File: src/rtl/vliw_pkg.sv
// Shared VLIW pipeline types: MEM-stage FSM states, data-memory widths and the MEM/WB payload.
package vliw_pkg;

   localparam int unsigned DMEM_ADDR_W = 32;
   localparam int unsigned DMEM_DATA_W = 8;
   localparam int unsigned REG_IDX_W   = 3;
   localparam int unsigned WORD_W      = 32;

   typedef enum logic {
      IDLE = 1'b0,
      WAIT = 1'b1
   } mem_state_t;

   typedef struct packed {
      logic                 alu_regwrite;
      logic                 mem_regwrite;
      logic [REG_IDX_W-1:0] alu_rd;
      logic [REG_IDX_W-1:0] mem_rd;
      logic [WORD_W-1:0]    alu_result;
      logic [WORD_W-1:0]    mem_load_data;
      logic                 flag_z;
      logic                 flag_n;
      logic                 flag_c;
      logic                 flag_v;
   } mem_wb_t;

   function automatic logic [WORD_W-1:0] ZERO_EXT8(input logic [7:0] b);
      return {24'b0, b};
   endfunction

endpackage

File: src/rtl/mem_stage_if.sv
// Data-memory req/ack bus between the MEM stage (master) and the data memory (slave).
interface mem_stage_if #(
   parameter int unsigned ADDR_W = 32,
   parameter int unsigned DATA_W = 8
);
   logic              dmem_req;
   logic              dmem_we;
   logic [ADDR_W-1:0] dmem_addr;
   logic [DATA_W-1:0] dmem_wdata;
   logic              dmem_ack;
   logic [DATA_W-1:0] dmem_rdata;

   modport master (
      output dmem_req, dmem_we, dmem_addr, dmem_wdata,
      input  dmem_ack, dmem_rdata
   );

   modport slave (
      input  dmem_req, dmem_we, dmem_addr, dmem_wdata,
      output dmem_ack, dmem_rdata
   );
endinterface

File: src/rtl/mem_wb_reg.sv
// MEM/WB pipeline register: capture on completion, bubble (regWrites cleared) on stall.
module mem_wb_reg
   import vliw_pkg::*;
(
   input  logic    clk,
   input  logic    reset,
   input  logic    capture_i,
   input  logic    bubble_i,
   input  mem_wb_t wb_d_i,
   output mem_wb_t wb_o
);

   mem_wb_t wb_q;

   always_ff @(posedge clk) begin
      if (!reset) begin
         wb_q <= '0;
      end else if (capture_i) begin
         wb_q <= wb_d_i;
      end else if (bubble_i) begin
         // Only the writeback enables are killed; data fields hold for forwarding stability.
         wb_q.alu_regwrite <= 1'b0;
         wb_q.mem_regwrite <= 1'b0;
      end
   end

   assign wb_o = wb_q;

endmodule

File: src/rtl/mem_stage.sv
// VLIW memory stage: issues the EX/MEM byte load/store over req/ack, stalls while busy, feeds MEM/WB.
module mem_stage
   import vliw_pkg::*;
#(
   parameter int unsigned ADDR_W = DMEM_ADDR_W,
   parameter int unsigned DATA_W = DMEM_DATA_W
) (
   input  logic              clk,
   input  logic              reset,
   input  logic              p3_memRead,
   input  logic              p3_memWrite,
   input  logic              p3_alu_regWrite,
   input  logic              p3_mem_regWrite,
   input  logic [2:0]        p3_alu_rd,
   input  logic [2:0]        p3_mem_rd,
   input  logic [7:0]        p3_mem_reg_rd,
   input  logic [31:0]       p3_alu_aluOut,
   input  logic [ADDR_W-1:0] p3_mem_address,
   input  logic              p3_flag_z,
   input  logic              p3_flag_n,
   input  logic              p3_flag_c,
   input  logic              p3_flag_v,
   mem_stage_if.master       dmem,
   output logic              mem_stall,
   output logic              p4_alu_regWrite,
   output logic              p4_mem_regWrite,
   output logic [2:0]        p4_alu_rd,
   output logic [2:0]        p4_mem_rd,
   output logic [31:0]       p4_alu_result,
   output logic [31:0]       p4_mem_loadData,
   output logic              p4_flag_z,
   output logic              p4_flag_n,
   output logic              p4_flag_c,
   output logic              p4_flag_v
);

   mem_state_t state_q, state_d;
   logic       memop;
   logic       is_load;
   logic       req;
   logic       stall;
   mem_wb_t    wb_d, wb_q;

   assign memop   = p3_memRead | p3_memWrite;
   assign is_load = p3_memRead & ~p3_memWrite;

   always_ff @(posedge clk) begin
      if (!reset) state_q <= IDLE;
      else        state_q <= state_d;
   end

   // Request and stall depend only on state, memop and ack -- never on rdata.
   always_comb begin
      state_d = state_q;
      req     = 1'b0;
      stall   = 1'b0;
      unique case (state_q)
         IDLE: begin
            if (memop) begin
               req = 1'b1;
               if (!dmem.dmem_ack) begin
                  stall   = 1'b1;
                  state_d = WAIT;
               end
            end
         end
         WAIT: begin
            req = 1'b1;
            if (dmem.dmem_ack) state_d = IDLE;
            else               stall   = 1'b1;
         end
         default: state_d = IDLE;
      endcase
   end

   assign dmem.dmem_req   = req;
   assign dmem.dmem_we    = p3_memWrite;
   assign dmem.dmem_addr  = p3_mem_address;
   assign dmem.dmem_wdata = DATA_W'(p3_mem_reg_rd);
   assign mem_stall       = stall;

   always_comb begin
      wb_d               = '0;
      wb_d.alu_regwrite  = p3_alu_regWrite;
      wb_d.mem_regwrite  = p3_mem_regWrite & is_load;
      wb_d.alu_rd        = p3_alu_rd;
      wb_d.mem_rd        = p3_mem_rd;
      wb_d.alu_result    = p3_alu_aluOut;
      wb_d.mem_load_data = is_load ? ZERO_EXT8(8'(dmem.dmem_rdata)) : 32'h0;
      wb_d.flag_z        = p3_flag_z;
      wb_d.flag_n        = p3_flag_n;
      wb_d.flag_c        = p3_flag_c;
      wb_d.flag_v        = p3_flag_v;
   end

   mem_wb_reg u_mem_wb_reg (
      .clk       (clk),
      .reset     (reset),
      .capture_i (~stall),
      .bubble_i  (stall),
      .wb_d_i    (wb_d),
      .wb_o      (wb_q)
   );

   assign p4_alu_regWrite = wb_q.alu_regwrite;
   assign p4_mem_regWrite = wb_q.mem_regwrite;
   assign p4_alu_rd       = wb_q.alu_rd;
   assign p4_mem_rd       = wb_q.mem_rd;
   assign p4_alu_result   = wb_q.alu_result;
   assign p4_mem_loadData = wb_q.mem_load_data;
   assign p4_flag_z       = wb_q.flag_z;
   assign p4_flag_n       = wb_q.flag_n;
   assign p4_flag_c       = wb_q.flag_c;
   assign p4_flag_v       = wb_q.flag_v;

endmodule

File: src/flat_wrapper.sv
// flat-port wrapper written by rule: the top's interface ports become plain ports
module mem_stage_flat import vliw_pkg::*;
#(
   parameter int unsigned ADDR_W = DMEM_ADDR_W,
   parameter int unsigned DATA_W = DMEM_DATA_W
)
  (clk, reset, p3_memRead, p3_memWrite, p3_alu_regWrite, p3_mem_regWrite, p3_alu_rd, p3_mem_rd, p3_mem_reg_rd, p3_alu_aluOut, p3_mem_address, p3_flag_z, p3_flag_n, p3_flag_c, p3_flag_v, mem_stall, p4_alu_regWrite, p4_mem_regWrite, p4_alu_rd, p4_mem_rd, p4_alu_result, p4_mem_loadData, p4_flag_z, p4_flag_n, p4_flag_c, p4_flag_v, dmem_dmem_req, dmem_dmem_we, dmem_dmem_addr, dmem_dmem_wdata, dmem_dmem_ack, dmem_dmem_rdata);
  mem_stage_if #(.ADDR_W(ADDR_W), .DATA_W(DATA_W)) dmem_i ();
  input  logic clk;
  input  logic reset;
  input  logic p3_memRead;
  input  logic p3_memWrite;
  input  logic p3_alu_regWrite;
  input  logic p3_mem_regWrite;
  input  logic [2:0] p3_alu_rd;
  input  logic [2:0] p3_mem_rd;
  input  logic [7:0] p3_mem_reg_rd;
  input  logic [31:0] p3_alu_aluOut;
  input  logic [ADDR_W-1:0] p3_mem_address;
  input  logic p3_flag_z;
  input  logic p3_flag_n;
  input  logic p3_flag_c;
  input  logic p3_flag_v;
  output logic mem_stall;
  output logic p4_alu_regWrite;
  output logic p4_mem_regWrite;
  output logic [2:0] p4_alu_rd;
  output logic [2:0] p4_mem_rd;
  output logic [31:0] p4_alu_result;
  output logic [31:0] p4_mem_loadData;
  output logic p4_flag_z;
  output logic p4_flag_n;
  output logic p4_flag_c;
  output logic p4_flag_v;
  output wire logic [$bits(dmem_i.dmem_req)-1:0] dmem_dmem_req;
  output wire logic [$bits(dmem_i.dmem_we)-1:0] dmem_dmem_we;
  output wire logic [$bits(dmem_i.dmem_addr)-1:0] dmem_dmem_addr;
  output wire logic [$bits(dmem_i.dmem_wdata)-1:0] dmem_dmem_wdata;
  input wire logic [$bits(dmem_i.dmem_ack)-1:0] dmem_dmem_ack;
  input wire logic [$bits(dmem_i.dmem_rdata)-1:0] dmem_dmem_rdata;
  assign dmem_dmem_req = dmem_i.dmem_req;
  assign dmem_dmem_we = dmem_i.dmem_we;
  assign dmem_dmem_addr = dmem_i.dmem_addr;
  assign dmem_dmem_wdata = dmem_i.dmem_wdata;
  assign dmem_i.dmem_ack = dmem_dmem_ack;
  assign dmem_i.dmem_rdata = dmem_dmem_rdata;
  mem_stage #(.ADDR_W(ADDR_W), .DATA_W(DATA_W)) u_core (.clk(clk), .reset(reset), .p3_memRead(p3_memRead), .p3_memWrite(p3_memWrite), .p3_alu_regWrite(p3_alu_regWrite), .p3_mem_regWrite(p3_mem_regWrite), .p3_alu_rd(p3_alu_rd), .p3_mem_rd(p3_mem_rd), .p3_mem_reg_rd(p3_mem_reg_rd), .p3_alu_aluOut(p3_alu_aluOut), .p3_mem_address(p3_mem_address), .p3_flag_z(p3_flag_z), .p3_flag_n(p3_flag_n), .p3_flag_c(p3_flag_c), .p3_flag_v(p3_flag_v), .dmem(dmem_i), .mem_stall(mem_stall), .p4_alu_regWrite(p4_alu_regWrite), .p4_mem_regWrite(p4_mem_regWrite), .p4_alu_rd(p4_alu_rd), .p4_mem_rd(p4_mem_rd), .p4_alu_result(p4_alu_result), .p4_mem_loadData(p4_mem_loadData), .p4_flag_z(p4_flag_z), .p4_flag_n(p4_flag_n), .p4_flag_c(p4_flag_c), .p4_flag_v(p4_flag_v));
endmodule
File: config.mk
export PLATFORM = ihp-sg13g2
export DESIGN_NAME = mem_stage_flat
export DESIGN_NICKNAME = d
export VERILOG_FILES = /design/src/rtl/vliw_pkg.sv /design/src/rtl/mem_stage_if.sv /design/src/rtl/mem_wb_reg.sv /design/src/rtl/mem_stage.sv /design/src/flat_wrapper.sv
export SDC_FILE = /design/constraint.sdc
export NUM_CORES = 1
export LEC_CHECK = 0
export ABC_CLOCK_PERIOD_IN_PS = 900
export BUFFER_PORTS_ARGS = -buffer_cell sg13g2_buf_4
export CAP_MARGIN = 10
export CORE_UTILIZATION = 39
export DETAILED_ROUTE_END_ITERATION = 8
export GPL_TIMING_DRIVEN = 0
export PLACE_DENSITY = 0.78
export SETUP_SLACK_MARGIN = 0.1
export SLEW_MARGIN = 20
export SYNTH_ARGS = -nofsm -noshare
export SYNTH_HDL_FRONTEND = slang
export SYNTH_SLANG_ARGS = --single-unit
File: constraint.sdc
create_clock -name clk -period 0.9 [get_ports clk]
set_input_delay 0.18 -clock clk [delete_from_list [all_inputs] [get_ports clk]]
set_output_delay 0.18 -clock clk [all_outputs]
set_load 0.05 [all_outputs]
# == Yosys cells after proc, flatten, opt, wreduce, memory -nomap -nowiden ==
# Index checks and enable logic that the tools add are counted.
# W data, S select, Z words.
# totals
ff_bits,77
output_inout_bits,119
romBits,0
n_memories,0
latch_bits,0
ram_bits,0
elab_cells,24
# classes
magnitude_cmp,0
n_addsub,0
n_bitwise,6
mux,6
n_reduce_logical,1
shifts,0
div,0
eq_ne,0
n_mul,0
# ops
operator,count
$mux W8,1
$pmux W1 S2,2
$mux W1,3
$not A1 Y1,3
$and A1 B1 Y1,2
$reduce_or A2 Y1,1
$or A1 B1 Y1,1

# == Logic depth before layout (Yosys ltp) ==
# logic_depth
ltp_word,4
ltp_mapped,6
mapped_depth_nobuf,3

# == Cells and area by module ==
# Synthesis repeated with hierarchy kept, for this count alone.
# unflattened
hier_cells,310
area_unflattened_um2,6722.4
# modules_own_cells
module,cells_per_inst,n_inst,seq_area_each_um2,area_each_um2
mem_wb_reg,250,1,3723.1,6214.3
mem_stage,60,1,49.0,508.0

# == Worst setup path before layout ==
# Ideal clock, no wire load.
# synth_timing
kind,input to register
from,in p3_memRead
to,"reg, netlist name u_core.u_mem_wb_reg.wb_o[51]"
stages,5
setup_slack_ps,-33
setup_time_ps,127
arrival_time_ps,806
path_cell_list,or3_1 > buf_4 > buf_1 > nand3_1 > o21ai_1
# synth_via
elab_chain_len,3
# synth_rtl
element,line_no,rtl
start: declaration,flat_wrapper.sv:11,input logic p3_memRead;
$or A1 B1 Y1,mem_stage.sv:44,assign memop = p3_memRead | p3_memWrite;
$mux W1,mem_stage.sv:59,if (memop) begin
$pmux W1 S2,mem_stage.sv:57,unique case (state_q)
# No other way between the ends.
# A chain may end at the register's enable or synchronous reset.

# == Final worst setup path ==
# layout_timing
from,reg u_core.state_q
to,out mem_stall
# layout_via
elab_chain_len,2
# layout_rtl
element,line_no,rtl
start: declaration,mem_stage.sv:37,"mem_state_t state_q, state_d;"
start signal: assignment,mem_stage.sv:49,else state_q <= state_d;
$not A1 Y1,mem_stage.sv:57,
$pmux W1 S2 *,mem_stage.sv:57,
end: declaration,flat_wrapper.sv:24,output logic mem_stall;
# Mark *: on every way between the ends. The rest lies on a longest branch, timed or not.

==> flow_summary.ini <==
[status]
status = finished with violations
violations = negative setup slack

[logic_synthesis]
synth_area_leader_cell = dfrbpq_1
yosysMostFrequentCell = buf_1
synth_top_area_share = 0.542
synth_cells = 301
seq_area_frac_synth = 0.542
yosys-top-cells-area = dfrbpq_1 (54%), buf_1 (11%), nand3_1 (9.5%), o21ai_1 (9.5%), nand2_1 (6.5%)
synth_seq_cells = 53
synthesis.area_sq_um = 4790
ys_warn_count = 1
synth_common_cells = buf_1 (74), dfrbpq_1 (53), nand3_1 (50), o21ai_1 (50), nand2_1 (43)
ys.flop_type = dfrbpq_1
synth_area_per_cell_sq_um = 15.9
synth_cell_types = 19

[placement]
globalplace.congestion = 0.585
dp_cells = 547
port_buffers = 150
dp_hpwl_mm = 11.5

[setup_path]
r2r_slack_ps = -230
path_max_fanout = 8
crit_path_end_kind = primary output
arrival_ps = 1030
startpoint_type = flop
crit_type = reg2out
cp_data_required_time_ps = 720

[power_and_ir_drop]
power_switching_uw = 1320
p_clk_frac = 0.160
p_comb_frac = 0.233
seq_power_share = 0.607
p_leak_uw = 0.302
total_power_uw = 5560
power_density_nw_per_um2 = 698
internal_power_uw = 4240
ir_worst_vdd_mv = 9.69
switching_share = 0.237

[timing]
worst_pin_slew_ps = 179
hold_violations = 0
setup_viol = 44
finClkSkew_ps = 2.68
timing.fmax_mhz = 830
setup_slack_ps = -305
period_needed_ps = 1210
finalMaxSlewViolations = 0
rsz0062_at_grt = yes
max_slew_margin = 0.929
timing.final.crit_share = 1.34
hold_slack_ps = 95.5
drv_fanout = 0

[detailed_routing]
drt_iter0_markers = 127
via_count = 2493
wl_per_cell_um = 23.8
wl_mm = 13.4
ant_nets = 0
viasPerCell = 4.44
drcViolationCount = 0
firstDrtPassIters = 4

[clocking]
cts-root-buf = buf_4
cts_hold_buf = 0
cts_tree = built
clk_pin_slew_ps = 50
cts_buffers = 9
clock_latency_ps = 230
htree_num_levels = 3
cts.path.max_buffers = 2
cts.sinks = 53

[global_routing]
grt_max_degree = 9
grt_pass1_vias = 2612
grt_first_pass_wirelength_mm = 19.6
antenna_found_initial = 0
grt.total_usage = 0.0842
grt_overflow = 0

[min_path]
worst_hold_path_type = in2reg

[floorplanning]
die_h_um = 146
design.core.area_sq_um = 11700
start_util = 0.410
die_w_um = 146
rows = 28
die-area_sq_um = 21300
io_pins = 216
tap_cells = 0

[final_layout]
diodes = 0
instances_no_fill = 562
drive_above_1_share = 0.327
fin_nets = 658
area_growth_pct = 66.4

[job]
cap_violations = 0
[per-stage QoR]
stage                     utilization  setup TNS (ps)  cell area, sq um  setup WS [ps]
final                           0.682           -7690              7970           -305
after global routing            0.682          -10140              7970           -368
after CTS                       0.679           -8500              7940           -331
after detailed placement        0.656          -20030              7670           -464
after global placement          0.643           -3240              7520           -167
after floorplan                     -               0              5340           20.8
[cells in the final DEF, fill, tap and decap left out]
cell type    n
nand2_2      1
dfrbpq_1    53
and2_1       1
and3_1       1
inv_1       12
nor2b_2      1
nand3_1     50
or3_1        1
o21ai_1     50
tielo       24
buf_4      160
buf_1       87
nor2_1       1
buf_8       10
nand2_1     43
nor2b_1      2
tiehi       53
buf_2        8
buf_16       4
[final timing paths]
kind | startpoint | endpoint | cells past startpoint
max | u_core.state_q$_SDFF_PN0_ | mem_stall | 7
min | p3_alu_regWrite | u_core.u_mem_wb_reg.wb_o[75]$_SDFF_PP0_ | 3
max reg2reg | u_core.state_q$_SDFF_PN0_ | u_core.u_mem_wb_reg.wb_o[73]$_SDFFE_PN0N_ | 9
min reg2reg | u_core.u_mem_wb_reg.wb_o[70]$_SDFFE_PN0N_ | u_core.u_mem_wb_reg.wb_o[70]$_SDFFE_PN0N_ | 2
[what timing repair did]
action                                  CTS  global route
resized for setup                        18             4
pin swaps                                 7            15
setup buffers                             3             0
endpoints found under the setup margin   55            56
[area by class of cell]
type,count,area (sq um)
repair buffers,174,2480
multi-input cells,151,1300
clock inverters,3,16.3
inverters,9,49.0
fillers,558,3720
clock buffers,9,131
flip-flops and latches,53,2600
tie cells,77,559
plain buffers,86,833
[flip-flops by register name (all words and copies together), names as in the netlist]
signal,flops
u_core.state_q,1
u_core.u_mem_wb_reg.wb_o,52
[layer usage]
layer   global-route usage  routed length, um  vias up
Metal5                   0                  3        -
Metal4             0.00152                126        2
Metal3               0.128               5660       18
Metal2               0.219               7570     1058
Metal1                   -                  -     1415
[logic make-up (layout without fill, tap and decap cells)]
| family | count (synthesis) | after routing | synth area share |
|---|---|---|---|
| buffers and inverters | 95 | 281 | 0.183 |
| AO/OA/AOI/OAI | 50 | 50 | 0.0947 |
| flip-flops | 53 | 53 | 0.542 |
| other | 2 | 77 | 0.00303 |
| AND/OR/NAND/NOR | 101 | 101 | 0.177 |
[power groups by stage]
stage	sequential, uW	combinational (uW)	clock (uW)
floorplan	3620	548	0
global placement	3410	1220	0
detailed placement	3420	1250	0
CTS	3370	1290	929
global route	3380	1370	1000
finish	3370	1300	887
[critical path: stages (launching register included)]
cell,delay (ps)
dfrbpq_1,180
or3_1,130
buf_4,80
buf_8,80
nor2b_2,90
buf_8,80
buf_16,70
buf_8,80
Note: power is estimated with default switching activity, not from simulation.
